<file path="src/rtl/seq_divider_pkg.sv">
// Shared types and constants for the sequential restoring divider.
package seq_divider_pkg;

    localparam int unsigned DIV_WIDTH_DEFAULT = 8;

    typedef enum logic [1:0] {
        StIdle,
        StCalc,
        StDone
    } state_e;

endpackage

</file>
<file path="src/rtl/div_step.sv">
// One restoring-division iteration: shift in the next dividend bit, trial-subtract, restore on borrow.
module div_step #(
    parameter int unsigned WIDTH = 8
) (
    input  logic [WIDTH:0]   rem_i,
    input  logic             q_msb_i,
    input  logic [WIDTH-1:0] divisor_i,
    output logic [WIDTH:0]   rem_o,
    output logic             q_bit_o
);

    logic [WIDTH:0] t;
    logic [WIDTH:0] d;
    // The stored partial remainder is always below the divisor, so its top bit stays zero.
    logic           unused_rem_msb;

    assign unused_rem_msb = rem_i[WIDTH];

    always_comb begin
        t       = {rem_i[WIDTH-1:0], q_msb_i};
        d       = t - {1'b0, divisor_i};
        q_bit_o = ~d[WIDTH];
        rem_o   = d[WIDTH] ? t : d;
    end

endmodule

</file>
<file path="src/rtl/seq_divider.sv">
// Multi-cycle unsigned restoring divider, one quotient bit per clock.
// Optional early exit on a zero divisor: SEQ_DIVIDER_DIV0_CHECK_EN.
module seq_divider
    import seq_divider_pkg::*;
#(
    parameter int unsigned WIDTH = DIV_WIDTH_DEFAULT
) (
    input  logic             clk_i,
    input  logic             rst_ni,
    input  logic             start_i,
    input  logic [WIDTH-1:0] dividend_i,
    input  logic [WIDTH-1:0] divisor_i,
    output logic             ready_o,
    output logic             busy_o,
    output logic             done_o,
    output logic [WIDTH-1:0] quotient_o,
    output logic [WIDTH-1:0] remainder_o,
    output logic             div_by_zero_o
);

    localparam int unsigned CntW = $clog2(WIDTH + 1);

    state_e           state_q, state_d;
    logic [WIDTH:0]   rem_q, rem_d;
    logic [WIDTH-1:0] q_q, q_d;
    logic [WIDTH-1:0] dsr_q, dsr_d;
    logic [CntW-1:0]  cnt_q, cnt_d;
    logic [WIDTH-1:0] quot_q, quot_d;
    logic [WIDTH-1:0] remd_q, remd_d;
    logic [WIDTH:0]   step_rem;
    logic             step_bit;
`ifdef SEQ_DIVIDER_DIV0_CHECK_EN
    logic             dbz_q, dbz_d;
`endif

    div_step #(
        .WIDTH(WIDTH)
    ) u_div_step (
        .rem_i    (rem_q),
        .q_msb_i  (q_q[WIDTH-1]),
        .divisor_i(dsr_q),
        .rem_o    (step_rem),
        .q_bit_o  (step_bit)
    );

    always_comb begin
        state_d = state_q;
        rem_d   = rem_q;
        q_d     = q_q;
        dsr_d   = dsr_q;
        cnt_d   = cnt_q;
        quot_d  = quot_q;
        remd_d  = remd_q;
`ifdef SEQ_DIVIDER_DIV0_CHECK_EN
        dbz_d   = dbz_q;
`endif
        case (state_q)
            StIdle: begin
                if (start_i) begin
                    dsr_d   = divisor_i;
                    rem_d   = '0;
                    q_d     = dividend_i;
                    cnt_d   = '0;
                    state_d = StCalc;
`ifdef SEQ_DIVIDER_DIV0_CHECK_EN
                    if (divisor_i != '0) begin
                        dbz_d = 1'b0;
                    end
`endif
                end
            end
            StCalc: begin
`ifdef SEQ_DIVIDER_DIV0_CHECK_EN
                // q_q still holds the untouched dividend on the first CALC cycle.
                if (dsr_q == '0) begin
                    quot_d  = '1;
                    remd_d  = q_q;
                    dbz_d   = 1'b1;
                    state_d = StDone;
                end else
`endif
                begin
                    rem_d = step_rem;
                    q_d   = {q_q[WIDTH-2:0], step_bit};
                    cnt_d = cnt_q + CntW'(1);
                    if (cnt_q == CntW'(WIDTH - 1)) begin
                        quot_d  = {q_q[WIDTH-2:0], step_bit};
                        remd_d  = step_rem[WIDTH-1:0];
                        state_d = StDone;
                    end
                end
            end
            StDone: begin
                state_d = StIdle;
            end
            default: begin
                state_d = StIdle;
            end
        endcase
    end

    always_ff @(posedge clk_i) begin
        if (!rst_ni) begin
            state_q <= StIdle;
            rem_q   <= '0;
            q_q     <= '0;
            dsr_q   <= '0;
            cnt_q   <= '0;
            quot_q  <= '0;
            remd_q  <= '0;
`ifdef SEQ_DIVIDER_DIV0_CHECK_EN
            dbz_q   <= 1'b0;
`endif
        end else begin
            state_q <= state_d;
            rem_q   <= rem_d;
            q_q     <= q_d;
            dsr_q   <= dsr_d;
            cnt_q   <= cnt_d;
            quot_q  <= quot_d;
            remd_q  <= remd_d;
`ifdef SEQ_DIVIDER_DIV0_CHECK_EN
            dbz_q   <= dbz_d;
`endif
        end
    end

    assign ready_o     = (state_q == StIdle);
    assign busy_o      = (state_q == StCalc);
    assign done_o      = (state_q == StDone);
    assign quotient_o  = quot_q;
    assign remainder_o = remd_q;
`ifdef SEQ_DIVIDER_DIV0_CHECK_EN
    assign div_by_zero_o = dbz_q;
`else
    assign div_by_zero_o = 1'b0;
`endif

endmodule

</file>
<file path="config.mk">
export PLATFORM = asap7
export DESIGN_NAME = seq_divider
export DESIGN_NICKNAME = d
export VERILOG_FILES = /design/src/rtl/seq_divider_pkg.sv /design/src/rtl/div_step.sv /design/src/rtl/seq_divider.sv
export SDC_FILE = /design/constraint.sdc
export NUM_CORES = 1
export LEC_CHECK = 0
export BUFFER_PORTS_ARGS = -buffer_cell BUFx2_ASAP7_75t_R
export CORE_MARGIN = 1.2
export CORE_UTILIZATION = 60
export CORNER = BC
export DETAILED_ROUTE_END_ITERATION = 10
export GPL_TIMING_DRIVEN = 0
export PLACE_DENSITY_LB_ADDON = 0.12
export SETUP_SLACK_MARGIN = 5.0
export SLEW_MARGIN = 20
export SYNTH_ARGS = -nofsm -noshare
export SYNTH_HDL_FRONTEND = slang
export SYNTH_HIERARCHICAL = 1
export SYNTH_MINIMUM_KEEP_SIZE = 0
export SYNTH_SLANG_ARGS = --single-unit
</file>
<file path="constraint.sdc">
# times in ps, capacitances in fF
create_clock -name clk_i -period 400 [get_ports clk_i]
set_input_delay 20 -clock clk_i [delete_from_list [all_inputs] [get_ports clk_i]]
set_output_delay 20 -clock clk_i [all_outputs]
set_load 2 [all_outputs]
</file>
<file path="asap7_excerpts/config.mk">
# From asap7/config.mk (excerpt)
# The design's config.mk overrides what is set with ?=.
export DONT_USE_CELLS          = *x1p*_ASAP7* *xp*_ASAP7*
export DONT_USE_CELLS          += SDF* ICG*
export PLACE_DENSITY ?= 0.60
export MIN_ROUTING_LAYER       ?= M2
export MIN_CLK_ROUTING_LAYER   ?= M4
export MAX_ROUTING_LAYER       ?= M7
</file>
<file path="asap7_excerpts/tech.lef">
# From asap7/lef/asap7_tech_1x_201209.lef (excerpt)
LAYER M2
  TYPE ROUTING ;
  DIRECTION HORIZONTAL ;
  WIDTH 0.018 ;
  PITCH 0.045 0.036 ;
END M2
LAYER M3
  TYPE ROUTING ;
  DIRECTION VERTICAL ;
  PITCH 0.036 ;
  WIDTH 0.018 ;
END M3
LAYER M4
  TYPE ROUTING ;
  DIRECTION HORIZONTAL ;
  PITCH 0.048 ;
  WIDTH 0.024 ;
END M4
LAYER M5
  TYPE ROUTING ;
  DIRECTION VERTICAL ;
  PITCH 0.048 ;
  WIDTH 0.024 ;
END M5
LAYER M6
  TYPE ROUTING ;
  DIRECTION HORIZONTAL ;
  PITCH 0.064 ;
  WIDTH 0.032 ;
END M6
LAYER M7
  TYPE ROUTING ;
  DIRECTION VERTICAL ;
  PITCH 0.064 ;
  WIDTH 0.032 ;
  TYPE ROUTING ;
  DIRECTION VERTICAL ;
END M7
# From asap7/lef/asap7sc7p5t_28_R_1x_220121a.lef (excerpt)
SITE asap7sc7p5t
  CLASS CORE ;
  SIZE 0.054 BY 0.270 ;
END asap7sc7p5t
</file>
<file path="asap7_excerpts/setRC.tcl">
# From asap7/setRC.tcl (excerpt)
# kohm/um and fF/um, for estimates until the routed wires are extracted.
set_layer_rc -layer M2 -resistance 4.62311E-02 -capacitance 1.84542E-01
set_layer_rc -layer M3 -resistance 3.63251E-02 -capacitance 1.53955E-01
set_layer_rc -layer M4 -resistance 2.03083E-02 -capacitance 1.89434E-01
set_layer_rc -layer M5 -resistance 1.93005E-02 -capacitance 1.71593E-01
set_layer_rc -layer M6 -resistance 1.18619E-02 -capacitance 1.76146E-01
set_layer_rc -layer M7 -resistance 1.25311E-02 -capacitance 1.47030E-01
set_wire_rc -signal -resistance 3.23151E-02 -capacitance 1.73323E-01
set_wire_rc -clock -resistance 5.13971E-02 -capacitance 1.44549E-01
</file>
<file path="asap7_excerpts/cells.lib">
/* An excerpt, not the whole library; the values are those that the flow read. It holds, for a
   selection of cell families, the type with the most total area after synthesis of run 1. Some
   cells of the worst setup path after layout of run 1 are included. Some of that path's arcs have
   their delay table, with only the index points near the path's slews and loads. Where several
   tables fit an arc's edges, the slowest sets its delay; tables that set no delay on this path are
   left out. The other tables are samples, cut to their first index points. Units and nominal
   conditions, the same in each file, are given once. Everything else is left out. */
/* asap7/lib/NLDM/asap7sc7p5t_AO_RVT_FF_nldm_211120.lib.gz */
library (asap7sc7p5t_AO_RVT_FF_nldm_211120) {
  delay_model : table_lookup;
  capacitive_load_unit (1,ff);
  leakage_power_unit : "1pW";
  time_unit : "1ps";
  voltage_unit : "1V";
  input_threshold_pct_fall : 50;
  input_threshold_pct_rise : 50;
  nom_temperature : 0;
  nom_voltage : 0.77;
  output_threshold_pct_fall : 50;
  output_threshold_pct_rise : 50;
  slew_lower_threshold_pct_fall : 10;
  slew_lower_threshold_pct_rise : 10;
  slew_upper_threshold_pct_fall : 90;
  slew_upper_threshold_pct_rise : 90;
  operating_conditions (PVT_0P77V_0C) {
    process : 1;
    temperature : 0;
    voltage : 0.77;
  }
  cell (AO21x1_ASAP7_75t_R) {
    area : 0.08748;
    leakage_power () {
      value : 82.0151;
    }
    pin (Y) {
      direction : output;
      function : "(A1 * A2) + (B)";
      max_capacitance : 46.08;
    }
    pin (A1) {
      direction : input;
      capacitance : 0.620008;
    }
    pin (A2) {
      direction : input;
      capacitance : 0.634173;
    }
    pin (B) {
      direction : input;
      capacitance : 0.634463;
    }
  }
}
/* asap7/lib/NLDM/asap7sc7p5t_INVBUF_RVT_FF_nldm_220122.lib.gz */
library (asap7sc7p5t_INVBUF_RVT_FF_nldm_211120) {
  lu_table_template (delay_template_7x7_x1) {
    variable_1 : input_net_transition;
    variable_2 : total_output_net_capacitance;
  }
  cell (INVx1_ASAP7_75t_R) {
    area : 0.04374;
    leakage_power () {
      value : 32.6162;
    }
    pin (Y) {
      direction : output;
      function : "!A";
      max_capacitance : 46.08;
      timing () {
        related_pin : "A";
        timing_sense : negative_unate;
        timing_type : combinational;
        cell_fall (delay_template_7x7_x1) {
          index_1 ("20, 40, 80");
          index_2 ("0.72, 1.44, 2.88, 5.76");
          values ( \
            "7.4414, 10.1602, 14.3589, 21.2492", \
            "9.35102, 13.0167, 18.6943, 27.2499", \
            "11.6061, 16.525, 24.021, 35.6269" \
          );
        }
      }
    }
    pin (A) {
      direction : input;
      capacitance : 0.683716;
    }
  }
}
/* asap7/lib/NLDM/asap7sc7p5t_OA_RVT_FF_nldm_211120.lib.gz */
library (asap7sc7p5t_OA_RVT_FF_nldm_211120) {
  lu_table_template (delay_template_7x7_x1) {
    variable_1 : input_net_transition;
    variable_2 : total_output_net_capacitance;
  }
  cell (OA21x2_ASAP7_75t_R) {
    area : 0.10206;
    leakage_power () {
      value : 118.393;
    }
    pin (Y) {
      direction : output;
      function : "(A1 * B) + (A2 * B)";
      max_capacitance : 92.16;
      timing () {
        related_pin : "B";
        timing_sense : positive_unate;
        timing_type : combinational;
        when : "(A1 * !A2)";
        cell_rise (delay_template_7x7_x1) {
          index_1 ("5, 10");
          index_2 ("1.44, 2.88");
          values ( \
            "16.2206, 18.7715", \
            "17.1387, 19.688" \
          );
        }
      }
    }
    pin (A1) {
      direction : input;
      capacitance : 0.618357;
    }
    pin (A2) {
      direction : input;
      capacitance : 0.64849;
    }
    pin (B) {
      direction : input;
      capacitance : 0.636321;
    }
  }
}
/* asap7/lib/NLDM/asap7sc7p5t_SIMPLE_RVT_FF_nldm_211120.lib.gz */
library (asap7sc7p5t_SIMPLE_RVT_FF_nldm_250407) {
  lu_table_template (delay_template_7x7) {
    variable_1 : input_net_transition;
    variable_2 : total_output_net_capacitance;
  }
  cell (AND2x2_ASAP7_75t_R) {
    area : 0.08748;
    cell_leakage_power : 91.3895;
    leakage_power () {
      value : 91.3895;
    }
    pin (Y) {
      direction : output;
      function : "(A * B)";
      max_capacitance : 92.16;
    }
    pin (A) {
      direction : input;
      capacitance : 0.565527;
    }
    pin (B) {
      direction : input;
      capacitance : 0.577011;
    }
  }
  cell (FAx1_ASAP7_75t_R) {
    area : 0.20412;
    pin (CON) {
      direction : output;
      function : "(!A * !B) + (!A * !CI) + (!B * !CI)";
      max_capacitance : 46.08;
      timing () {
        related_pin : "CI";
        timing_sense : negative_unate;
        timing_type : combinational;
        when : "(!A * B)";
        cell_rise (delay_template_7x7) {
          index_1 ("5, 10");
          index_2 ("0.72, 1.44, 2.88");
          values ( \
            "13.4748, 17.357, 24.9282", \
            "14.9002, 18.8075, 26.4331" \
          );
        }
      }
    }
    pin (SN) {
      direction : output;
      function : "(A * B * !CI) + (A * !B * CI) + (!A * B * CI) + (!A * !B * !CI)";
      max_capacitance : 46.08;
    }
    pin (A) {
      direction : input;
      capacitance : 2.04328;
    }
    pin (B) {
      direction : input;
      capacitance : 2.24198;
    }
    pin (CI) {
      direction : input;
      capacitance : 1.65129;
    }
  }
  cell (XNOR2x1_ASAP7_75t_R) {
    area : 0.17496;
    pin (Y) {
      direction : output;
      function : "(A * B) + (!A * !B)";
      max_capacitance : 46.08;
      timing () {
        related_pin : "B";
        timing_sense : positive_unate;
        timing_type : combinational;
        when : "A";
        cell_rise (delay_template_7x7) {
          index_1 ("5, 10");
          index_2 ("0.72, 1.44");
          values ( \
            "14.3222, 15.7682", \
            "15.2475, 16.6891" \
          );
        }
      }
    }
    pin (A) {
      direction : input;
      capacitance : 1.68122;
    }
    pin (B) {
      direction : input;
      capacitance : 1.69924;
    }
  }
}
/* asap7/lib/NLDM/asap7sc7p5t_SEQ_RVT_FF_nldm_220123.lib */
library (asap7sc7p5t_SEQ_RVT_FF_nldm_220123) {
  power_lut_template (passive_power_template_7x1) {
    variable_1 : input_transition_time;
  }
  cell (DFFHQNx1_ASAP7_75t_R) {
    area : 0.2916;
    leakage_power () {
      value : 150.698;
    }
    pin (QN) {
      direction : output;
      function : "IQN";
      max_capacitance : 46.08;
    }
    pin (CLK) {
      direction : input;
      capacitance : 0.52201;
      internal_power () {
        when : "(!D * !QN)";
        fall_power (passive_power_template_7x1) {
          index_1 ("5, 10");
          values ( \
            "0.729938, 0.724046" \
          );
        }
      }
    }
    pin (D) {
      direction : input;
      capacitance : 0.62135;
    }
    ff (IQN,IQNN) {
      clocked_on : "CLK";
      next_state : "!D";
    }
  }
}
</file>
# Word level (Yosys, flattened, before mapping)

Cells that the tools add are included.

Flip-flop bits (word level): 46
Input bits: 19
Output and inout port bits: 20
Logic and storage cells: 31

Add/subtract/negate cells: 2
Equal/unequal tests: 5
Multiplexer cells: 10
Bitwise operators: 1
Reductions and logical operators: 6

Operators by type and width:

| operator              | number |
|---|---|
| $pmux W8 S2           | 2 |
| $mux W8               | 3 |
| $sub A9 B8 Y9         | 1 |
| $pmux W4 S2           | 1 |
| $reduce_and A2 Y1     | 4 |
| $add A4 B1 Y4 const B | 1 |
| $eq A4 B3 Y1 const B  | 1 |
| $mux W2               | 2 |
| $mux W4               | 1 |
| $pmux W2 S2           | 1 |
| $eq A2 B1 Y1 const B  | 1 |
| $eq A2 B2 Y1 const B  | 1 |
| $logic_not A2 Y1      | 1 |
| $ne A2 B1 Y1 const B  | 1 |
| $ne A2 B2 Y1 const B  | 1 |
| $reduce_bool A2 Y1    | 1 |
| $not A1 Y1            | 1 |

# Logic depth before layout (Yosys ltp)

Gate-level depths: netlist of run 1.

Depth in word-level cells: 3
Depth in mapped cells: 12

# Hierarchy

Netlist of run 1, hierarchy kept.

Modules (own cells, without submodules):

| module      | times used | cells each | area an instance (um2) |
|---|---|---|---|
| seq_divider | 1          | 235        | 29.335 |
| div_step    | 1          | 72         | 8.209 |

# Worst setup path after synthesis of run 1

No wires, ideal clock.

Path type: reg2reg
Start: register q_q[7]
End: register remd_q[5], in the netlist remainder_o[5]
Setup time: 15.1 ps
Arrival: 269.0 ps
Setup slack: 116.0 ps
Cell stages (with the launch flop): 13
Buffers on the path: 0
Clock period less this slack: 284.0 ps
Path through: DFFHQNx1 -> INVx1 -> INVx1 -> AND2x2 -> FAx1 -> MAJx2 -> OA211x2 -> OA31x2 -> XOR2x2 -> AND2x2 -> XNOR2x1 -> OA21x2 -> OA21x2

Longest elaborated chain between the ends: 2

RTL lines:

| element                | line               | text |
|---|---|---|
| start, declared        | seq_divider.sv:25  | `logic [WIDTH-1:0] q_q, q_d;` |
| start signal, assigned | seq_divider.sv:117 | `q_q <= q_d;` |
| $sub A9 B8 Y9          | div_step.sv:21     | `d = t - {1'b0, divisor_i};` |
| $mux W8                | div_step.sv:23     | `rem_o = d[WIDTH] ? t : d;` |
| named net step_rem[5]  | seq_divider.sv:30  | `logic [WIDTH:0] step_rem;` |
| end signal, assigned   | seq_divider.sv:121 | `remd_q <= remd_d;` |
| end, declared          | seq_divider.sv:29  | `logic [WIDTH-1:0] remd_q, remd_d;` |

The timed path passes the listed nets, and every way through them passes these cells.
A chain may end at the register's enable or synchronous reset.

# Worst setup path in the final report of run 1

Start: register q_q[7]
End: register remd_q[3], in the netlist remainder_o[3]

Same word-level chain as after synthesis.

# Use of the excerpt's cells after synthesis of run 1

Instances and area:

| library cell     | number | area (um2) |
|---|---|---|
| DFFHQNx1         | 47     | 13.705 |
| OA21x2           | 44     | 4.491 |
| AND2x2           | 30     | 2.624 |
| INVx1            | 60     | 2.624 |
| AO21x1           | 20     | 1.750 |
| XNOR2x1          | 9      | 1.575 |
| FAx1             | 1      | 0.204 |
| other types (21) | 96     | 10.570 |
| total            | 307    | 37.544 |

# Cell delays on the worst setup path of the routed design of run 1

Loads are pin plus wire capacitance. Wire resistance can move a delay away from a plain table lookup.

Path type: reg2reg
Launch clock arrival: 40.7 ps

Arc by arc:

| library cell | arc       | edges        | input wire delay (ps) | slew at the input (ps) | output load (fF) | cell delay (ps) |
|---|---|---|---|---|---|---|
| DFFHQNx1     | CLK to QN | rise to fall | 0.0                   | 31.9                   | 0.81             | 39.2 |
| INVx1        | A to Y    | fall to rise | 0.1                   | 13.2                   | 3.68             | 15.5 |
| INVx1        | A to Y    | rise to fall | 0.7                   | 25.5                   | 2.47             | 14.1 |
| AND2x2       | A to Y    | fall to fall | 0.1                   | 18.3                   | 1.80             | 19.8 |
| FAx1         | CI to CON | fall to rise | 0.1                   | 8.4                    | 2.39             | 23.3 |
| MAJx2        | C to Y    | rise to rise | 0.3                   | 42.7                   | 1.78             | 24.0 |
| OA211x2      | A2 to Y   | rise to rise | 0.2                   | 10.5                   | 2.49             | 22.2 |
| OA31x2       | A1 to Y   | rise to rise | 0.4                   | 13.7                   | 1.49             | 23.5 |
| XOR2x2       | B to Y    | rise to rise | 0.2                   | 9.9                    | 10.90            | 38.3 |
| AND2x2       | A to Y    | rise to rise | 3.0                   | 39.9                   | 1.72             | 20.3 |
| XNOR2x1      | B to Y    | rise to rise | 0.1                   | 9.8                    | 1.41             | 16.6 |
| OA21x2       | A1 to Y   | rise to rise | 0.2                   | 16.8                   | 1.03             | 18.4 |
| OA21x2       | B to Y    | rise to rise | 0.1                   | 7.7                    | 0.81             | 15.6 |

Arrival: 337.1 ps
Data required time: 433.5 ps
Setup slack: 96.4 ps

==> summary.txt, run 1 <==
Largest net degree at the start of global routing - 15
Clock skew - 3.98 ps
Post-route cell area - 42.3 um^2
Worst reg-to-reg path cell count - 12
Clock buffer depth - 2
Worst-Margin Slew - 54.2 ps
Placed cell area - 41.1 um^2
Die area - 105 um^2
Worst Path Max Fanout - 11
Fin util - 71.9%
Crit path from - q_q[7]$_SDFFE_PN0P_
Required time worst endpoint - 433 ps
Switch Pwr - 121 uW
H-tree Lvls - 2
Hold WS - 3.49 ps
Clock power share - 20.7%
M4 wire len - 57 um
RSZ-0062 raised after global routing - false
Final net count - 372
Clock root cell - BUFx2
Leakage - 28.3 nW
IO Port Bufs - 36
Final-report hold violation count - 0
FP Rows - 28
Fraction of layout cells with a size suffix above 1 - 50.7%
Sequential share of power - 46.1%
Worst R2R Start - q_q[7]$_SDFFE_PN0P_
Vias in the first global route - 2411
Tmin final - 304 ps
Iteration-0 DRC Markers - 47
Run status - finished, final reports clean
Synth warn - 33
Final ANT Viol Nets - 0
Gpl congestion - 0.536
Wire length on M3 - 299 um
Top-level I/O count - 39
M2 Wirelength - 237 um
Critical path destination - remainder_o[3]$_SDFFE_PN0P_
Filler instances - 335
# DRC - 0
DRT Pass-1 Iters - 2
Syn_nets - 321
Placed cells - 393
Grt ovf - 0
Initial core utilization - 62.6%
Final Non-Filler Cells - 409
Worst setup SP type - flop
Switching share of power - 30.0%
DR WL/cell - 1.52 um
Sink Count - 46
Worst min path class - in -> reg
PostCTS Resize Cnt - 0
Int Pwr - 284 uW
Reg-to-Reg End - remainder_o[3]$_SDFFE_PN0P_
Peak supply drop - 2.20 mV
Worst skew pair latency - 41 ps
Detailed-route via count - 2553
Clock Pin Slew Worst Setup and Hold Paths - 32 ps
Setup crit end kind - flop
FMAX - 3290 MHz
CTS tree - done
Period utilization - 75.9%
Cells after Synth - 301
Drt total wl - 620 um
Power Dens Cells - 9580 mW/mm^2
Post-CTS setup buffer count - 0
Logic pwr share - 33.3%
CP Data Arrival Time - 337 ps
Max-cap violations - 0
Die Width - 10.2 um
Max-slew headroom - 83.1%
CTS buffer count - 5
Total track usage - 7.82%
Die height - 10.2 um
WS Path Type - reg -> reg
Core ar. - 58.8 um^2
Syn avg cell area - 0.122 um^2
Highest routed layer - M5
First-pass GRT wire length - 1040 um
Setup TNS - 0 ps
Ant. Diodes - 0
Slew Limit Fails - 0
Setup Viol. Count Final - 0
Vias/cell - 6.24
Cell Area, Synth - 36.8 um^2
Reg2Reg Setup Slack - 96 ps
Area growth, synth to finish - 14.8%
Final HPWL DP - 485 um
Hold Startpoint - dividend_i[1]
sequential cells by signal, summed over array words and instances, names as in the netlist:
signal,flops
rem_q,8
state_q,2
remainder_o,8
dsr_q,8
cnt_q,4
quotient_o,8
q_q,8
layout make-up:
class                   count  area, um^2  area share [%]
multi-input cells         175        19.1            45.2
clock buffers               6       0.481            1.14
tie cells                   1      0.0437           0.103
clock inverters             2       0.146           0.345
well taps                  56        1.63            3.86
plain buffers              17        1.47            3.48
flip-flops and latches     46        13.4            31.7
inverters                  62        2.77            6.55
repair buffers             44        3.21            7.58
worst max-delay path, cell delays in order, from the launching register on:
cell      delay, ps
DFFHQNx1         39
INVx1            16
INVx1            14
AND2x2           20
FAx1             23
MAJx2            24
OA211x2          22
OA31x2           24
XOR2x2           38
AND2x2           20
XNOR2x1          17
OA21x2           18
OA21x2           16
worst min-delay path by stage:
stage / endpoint / slack, ps / cells after the start
after floorplan: dsr_q[0]$_SDFFE_PN0P_ / 31 / 1
after global placement: dsr_q[0]$_SDFFE_PN0P_ / 42 / 2
after detailed placement: dsr_q[3]$_SDFFE_PN0P_ / 43 / 2
after CTS: q_q[1]$_SDFFE_PN0P_ / 3 / 3
after global routing: q_q[3]$_SDFFE_PN0P_ / 1 / 3
final: q_q[1]$_SDFFE_PN0P_ / 3 / 3
per-stage QoR:
| step | setup slack (ps) | total power [mW] |
|---|---|---|
| 2_1_floorplan | 118 | 0.313 |
| 3_3_place_gp | 99.9 | 0.325 |
| 3_5_place_dp | 97.9 | 0.326 |
| 4_1_cts | 96.6 | 0.406 |
| 5_1_grt | 86.4 | 0.417 |
| 6_report | 96.4 | 0.405 |
placed cells by master (no fill, tap or decap):
master    instances
OAI21x1           2
AND4x1            1
OA21x2           44
OR3x1             4
OA31x2            4
INVx2             2
INVx3             3
MAJx2             8
XNOR2x1           9
NOR2x1            6
AND2x4            1
INVx1            59
AO32x1            9
DFFHQNx1         46
OA211x2          13
FAx1              1
OR4x1             3
AND2x2           29
NAND2x1           9
BUFx2            60
XNOR2x2           7
BUFx6f            2
TIELOx1           1
XOR2x2            1
AO21x1           20
AND3x1            4
BUFx4f            2
BUFx3             3
layer usage:
metal	GRT usage [%]	vias to the layer above
M1	-	1058
M6	0	0
M4	2.67	31
M5	2.36	0
M7	0	-
M3	16.0	123
M2	16.8	1341
power by group through the flow:
stage / clock network [mW] / logic, mW / registers [mW]
after global routing: 0.0889 / 0.141 / 0.187
final: 0.0838 / 0.135 / 0.187
after floorplan: 0 / 0.119 / 0.193
after detailed placement: 0 / 0.133 / 0.193
after global placement: 0 / 0.132 / 0.193
after CTS: 0.0844 / 0.135 / 0.187
repair_timing:
item	CTS	global route
endpoints found under the hold margin	8	0
hold buffers	8	0
endpoints found under the setup margin	0	0
Note: power is estimated with default switching activity, not from simulation.
==> run 2: changes to the inputs <==
- CORE_UTILIZATION: 60 -> 52
- clock period: 400 -> 245 ps (I/O delays scaled with it)
==> summary.txt, run 2 (same netlist as run 1, synthesis figures left out) <==
Run status - finished, violations left
Failing checks - setup timing
Worst setup SP type - flop
Final ANT Viol Nets - 0
Worst skew pair latency - 43 ps
Fraction of layout cells with a size suffix above 1 - 54.9%
Crit-path cells - INVx2 > INVx2 > AND2x4 > FAx1 > MAJx2 > OA211x2 > OA31x2 > XOR2x2 > AND2x4 > XNOR2x1 > OA21x2 > OA21x2
Placed cell area - 41.3 um^2
First-pass GRT wire length - 1140 um
Max-slew headroom - 81.9%
Required time worst endpoint - 280 ps
H-tree Lvls - 2
DR WL/cell - 1.57 um
# DRC - 0
Slowest stage delay, CP - 42 ps
Core ar. - 67.8 um^2
Tmin final - 279 ps
Clock skew - 4.05 ps
Clock buffer depth - 2
Largest net degree at the start of global routing - 16
CTS buffer count - 5
Iteration-0 DRC Markers - 38
Slew Limit Fails - 0
Setup crit end kind - flop
Vias in the first global route - 2568
CTS tree - done
Slowest CP cell - DFFHQNx1
Detailed-route via count - 2690
Die Width - 10.8 um
Clock Pin Slew Worst Setup and Hold Paths - 33 ps
Commonest cells after routing, fill and taps aside - 77 x BUFx2, 55 x INVx1, 46 x DFFHQNx1
Post-route cell area - 45.4 um^2
Top-level I/O count - 39
Sink Count - 46
Period utilization - 114%
FP Rows - 30
Peak supply drop - 5.24 mV
M4 wire len - 48 um
DRT Pass-1 Iters - 2
Drt total wl - 688 um
Most common cell after layout, fill and taps aside - BUFx2
RSZ-0062 raised after global routing - true
Final-report hold violation count - 0
Power Dens Cells - 17200 mW/mm^2
Area growth, synth to finish - 23.4%
Grt ovf - 0
Die area - 117 um^2
IO Port Bufs - 36
Total track usage - 7.69%
Vias/cell - 6.13
Wire length on M3 - 335 um
Die height - 10.8 um
Worst-Margin Slew - 57.9 ps
Gpl congestion - 0.520
Worst min path class - in -> reg
Max-cap violations - 0
FMAX - 3590 MHz
Worst Path Max Fanout - 6
Initial core utilization - 54.3%
Final HPWL DP - 487 um
Ant. Diodes - 0
Final net count - 398
Fin util - 67.0%
M2 Wirelength - 276 um
Leakage - 31.0 nW
WS Path Type - reg -> reg
Clock root cell - BUFx2
CP Data Arrival Time - 314 ps
Pre-CTS setup slack - -46.4 ps
Setup Viol. Count Final - 18
Worst setup margin - -33.7 ps
Total design power - 780 uW
==> run 2: changes by cell type in the layout (fill, tap and decap cells not counted), sizes merged <==
cell  change
BUF      +26
INV       -1
XOR2      +1
==> run 2: area by class of cell <==
cell class                      count  area [um^2]
Sequential cell                    46         13.4
Inverter                           62         2.83
Buffer                             17         1.47
Clock buffer                        7         1.04
Fill cell                         403         22.4
Multi-Input combinational cell    176         19.6
Timing Repair Buffer               69         5.21
Tie cell                            1       0.0437
Tap cell                           60         1.75
Clock inverter                      1        0.102
==> run 2: path summary, 6_finish.rpt <==
kind                            slack [ps]                         from                          end  depth (start not counted)
worst max register to register         -34          q_q[7]$_SDFFE_PN0P_  remainder_o[3]$_SDFFE_PN0P_                         12
worst min-delay path                     2                       rst_ni          q_q[7]$_SDFFE_PN0P_                          3
worst min register to register          47  remainder_o[5]$_SDFFE_PN0P_  remainder_o[5]$_SDFFE_PN0P_                          2
worst max-delay path                   -34          q_q[7]$_SDFFE_PN0P_  remainder_o[3]$_SDFFE_PN0P_                         12
==> run 2: repair_timing <==
| item | CTS | global route |
|---|---|---|
| gates cloned | 1 | 0 |
| resized for setup | 5 | 0 |
| pin swaps | 15 | 8 |
| hold buffers | 25 | 0 |
| setup buffers | 7 | 1 |
| endpoints found under the setup margin | 18 | 18 |
| hold endpoints to repair | 17 | 0 |
==> run 2: layer usage <==
layer	part of all wire, %	track usage [%]	vias up
M3	49	15.8	112
M7	0	0	-
M2	40	17.0	1437
M4	7.0	2.27	33
M5	3.9	2.21	0
M1	-	-	1108
M6	0	0	0
==> run 2: power breakdown <==
group | internal [mW] | switching (mW)
clock network | 0.114 | 0.102
registers | 0.300 | 0.00478
logic | 0.146 | 0.112
total | 0.561 | 0.219
==> run 2: per-stage QoR <==
stage | hold slack [ps] | cells | setup TNS, ps
after global routing | 0.407 | 439 | -616
after floorplan | 23.3 | 301 | -395
after global placement | 34.7 | 397 | -663
final | 2.26 | 439 | -507
after detailed placement | 34.8 | 397 | -683
after CTS | 1.12 | 438 | -484
==> run 2: worst max-delay path: cells and delay by family, from the launching register on <==
family          cells  cell delay (ps)
fa+ha+maj           2               44
xor+xnor            2               52
buf+inv             2               18
flops               1               42
simple gates        2               34
compound gates      4               78
==> run 3: changes to the inputs <==
- SETUP_SLACK_MARGIN: 5.0 -> 10.0
==> summary.txt, run 3 (same netlist as run 1, synthesis figures left out) <==
CP Data Arrival Time - 311 ps
Fraction of layout cells with a size suffix above 1 - 55.0%
Fin util - 66.9%
Grt ovf - 0
Gpl congestion - 0.521
Cell family with most CP delay - compound AO/OA/AOI/OAI gates
Max-cap violations - 0
Die Width - 10.8 um
Power Dens Cells - 17200 mW/mm^2
Period utilization - 113%
First-pass GRT wire length - 1130 um
Worst Path Max Fanout - 6
CTS tree - done
M3 Use GR - 15.5%
H-tree Lvls - 2
Hold WS - 1.84 ps
Detailed-route via count - 2724
IO Port Bufs - 36
Vias/cell - 6.22
WS Path Type - reg -> reg
Area growth, synth to finish - 23.2%
Iteration-0 DRC Markers - 46
Clock root cell - BUFx2
# DRC - 0
Most Crowded Layer GR - M2
Run status - finished, violations left
DR WL/cell - 1.59 um
Leakage - 31.0 nW
Slew Limit Fails - 0
Setup Viol. Count Final - 18
Slowest stage delay, CP - 42 ps
M4 usage - 2.30%
Setup crit end kind - flop
Setup TNS - -447 ps
CTS buffer count - 5
CP bufs+invs - 2
Slowest CP cell - DFFHQNx1
Clock Pin Slew Worst Setup and Hold Paths - 33 ps
Clock buffer depth - 2
Placed cell area - 41.3 um^2
DRT Pass-1 Iters - 4
Routing usage on M2 - 17.0%
Largest net degree at the start of global routing - 16
Most common cell after layout, fill and taps aside - BUFx2
FP Rows - 30
Die height - 10.8 um
Final HPWL DP - 498 um
Ant. Diodes - 0
Core ar. - 67.8 um^2
Worst setup SP type - flop
Worst setup margin - -31.1 ps
Final net count - 397
Total track usage - 7.61%
Clock skew - 3.90 ps
Total design power - 781 uW
Sink Count - 46
Failing checks - setup timing
RSZ-0062 raised after global routing - true
Tmin final - 276 ps
Max-slew headroom - 82.2%
Die area - 117 um^2
Required time worst endpoint - 279 ps
Worst skew pair latency - 42 ps
FMAX - 3620 MHz
Crit-path cells - INVx2 > INVx2 > AND2x4 > FAx1 > MAJx2 > OA211x2 > OA31x2 > XOR2x2 > AND2x4 > XNOR2x1 > AO32x1 > AND2x2
Drt total wl - 696 um
Top-level I/O count - 39
Worst-Margin Slew - 56.9 ps
Commonest cells after routing, fill and taps aside - 76 x BUFx2, 54 x INVx1, 46 x DFFHQNx1
Peak supply drop - 4.97 mV
Post-route cell area - 45.4 um^2
Final-report hold violation count - 0
Worst min path class - in -> reg
Initial core utilization - 54.3%
Vias in the first global route - 2623
Final ANT Viol Nets - 0
-- run 3: cell type report --
type | instances | area, um^2
fillers | 411 | 22.4
clock inverters | 1 | 0.102
tie cells | 1 | 0.0437
inverters | 62 | 2.84
flip-flops and latches | 46 | 13.4
plain buffers | 17 | 1.47
multi-input cells | 176 | 19.6
clock buffers | 7 | 1.04
repair buffers | 68 | 5.13
well taps | 60 | 1.75
-- run 3: timing repair --
| action | 4_1_cts | 5_1_grt |
|---|---|---|
| setup buffers | 7 | 1 |
| pin swaps | 13 | 9 |
| endpoints found under the hold margin | 16 | 0 |
| gates cloned | 1 | 0 |
| hold buffers | 24 | 0 |
| resized for setup | 5 | 1 |
| endpoints found under the setup margin | 18 | 18 |
-- run 3: through the flow --
stage,worst slack [ps],instances
3_3_place_gp,-45.6,397
6_report,-31.1,438
2_1_floorplan,-30.0,301
4_1_cts,-33.7,437
3_5_place_dp,-46.3,397
5_1_grt,-37.9,438
-- run 3: worst reg2reg max path: cells and delay by family, from the launching register on --
kind                     cells  stage delay [ps]
adder cells (fa/ha/maj)      2               43
AND/OR/NAND/NOR              3               49
AO/OA/AOI/OAI                3               64
flip-flops                   1               42
buffers and inverters        2               18
XOR/XNOR                     2               52
-- run 3: final timing paths --
kind / from / to / slack [ps] / cells after the start
worst max-delay path: q_q[7]$_SDFFE_PN0P_ / rem_q[0]$_SDFFE_PN0P_ / -31 / 12
worst min-delay path: rst_ni / q_q[7]$_SDFFE_PN0P_ / 2 / 3
worst max register to register: q_q[7]$_SDFFE_PN0P_ / rem_q[0]$_SDFFE_PN0P_ / -31 / 12
worst min register to register: quotient_o[0]$_SDFFE_PN0P_ / quotient_o[0]$_SDFFE_PN0P_ / 47 / 2
-- run 3: where the power goes --
| group | leakage, nW | internal [mW] | switching, mW |
|---|---|---|---|
| logic | 22.5 | 0.146 | 0.112 |
| registers | 7.51 | 0.301 | 0.00482 |
| clock network | 0.984 | 0.114 | 0.103 |
| total | 31.0 | 0.561 | 0.220 |
-- run 3: routing by layer --
| metal | share of wire, % | routed length (um) | vias up |
|---|---|---|---|
| M1 | - | - | 1107 |
| M2 | 39 | 272 | 1462 |
| M3 | 49 | 342 | 124 |
| M4 | 7.8 | 54 | 31 |
| M5 | 3.7 | 26 | 0 |
| M6 | 0 | 0 | 0 |
| M7 | 0 | 0 | - |
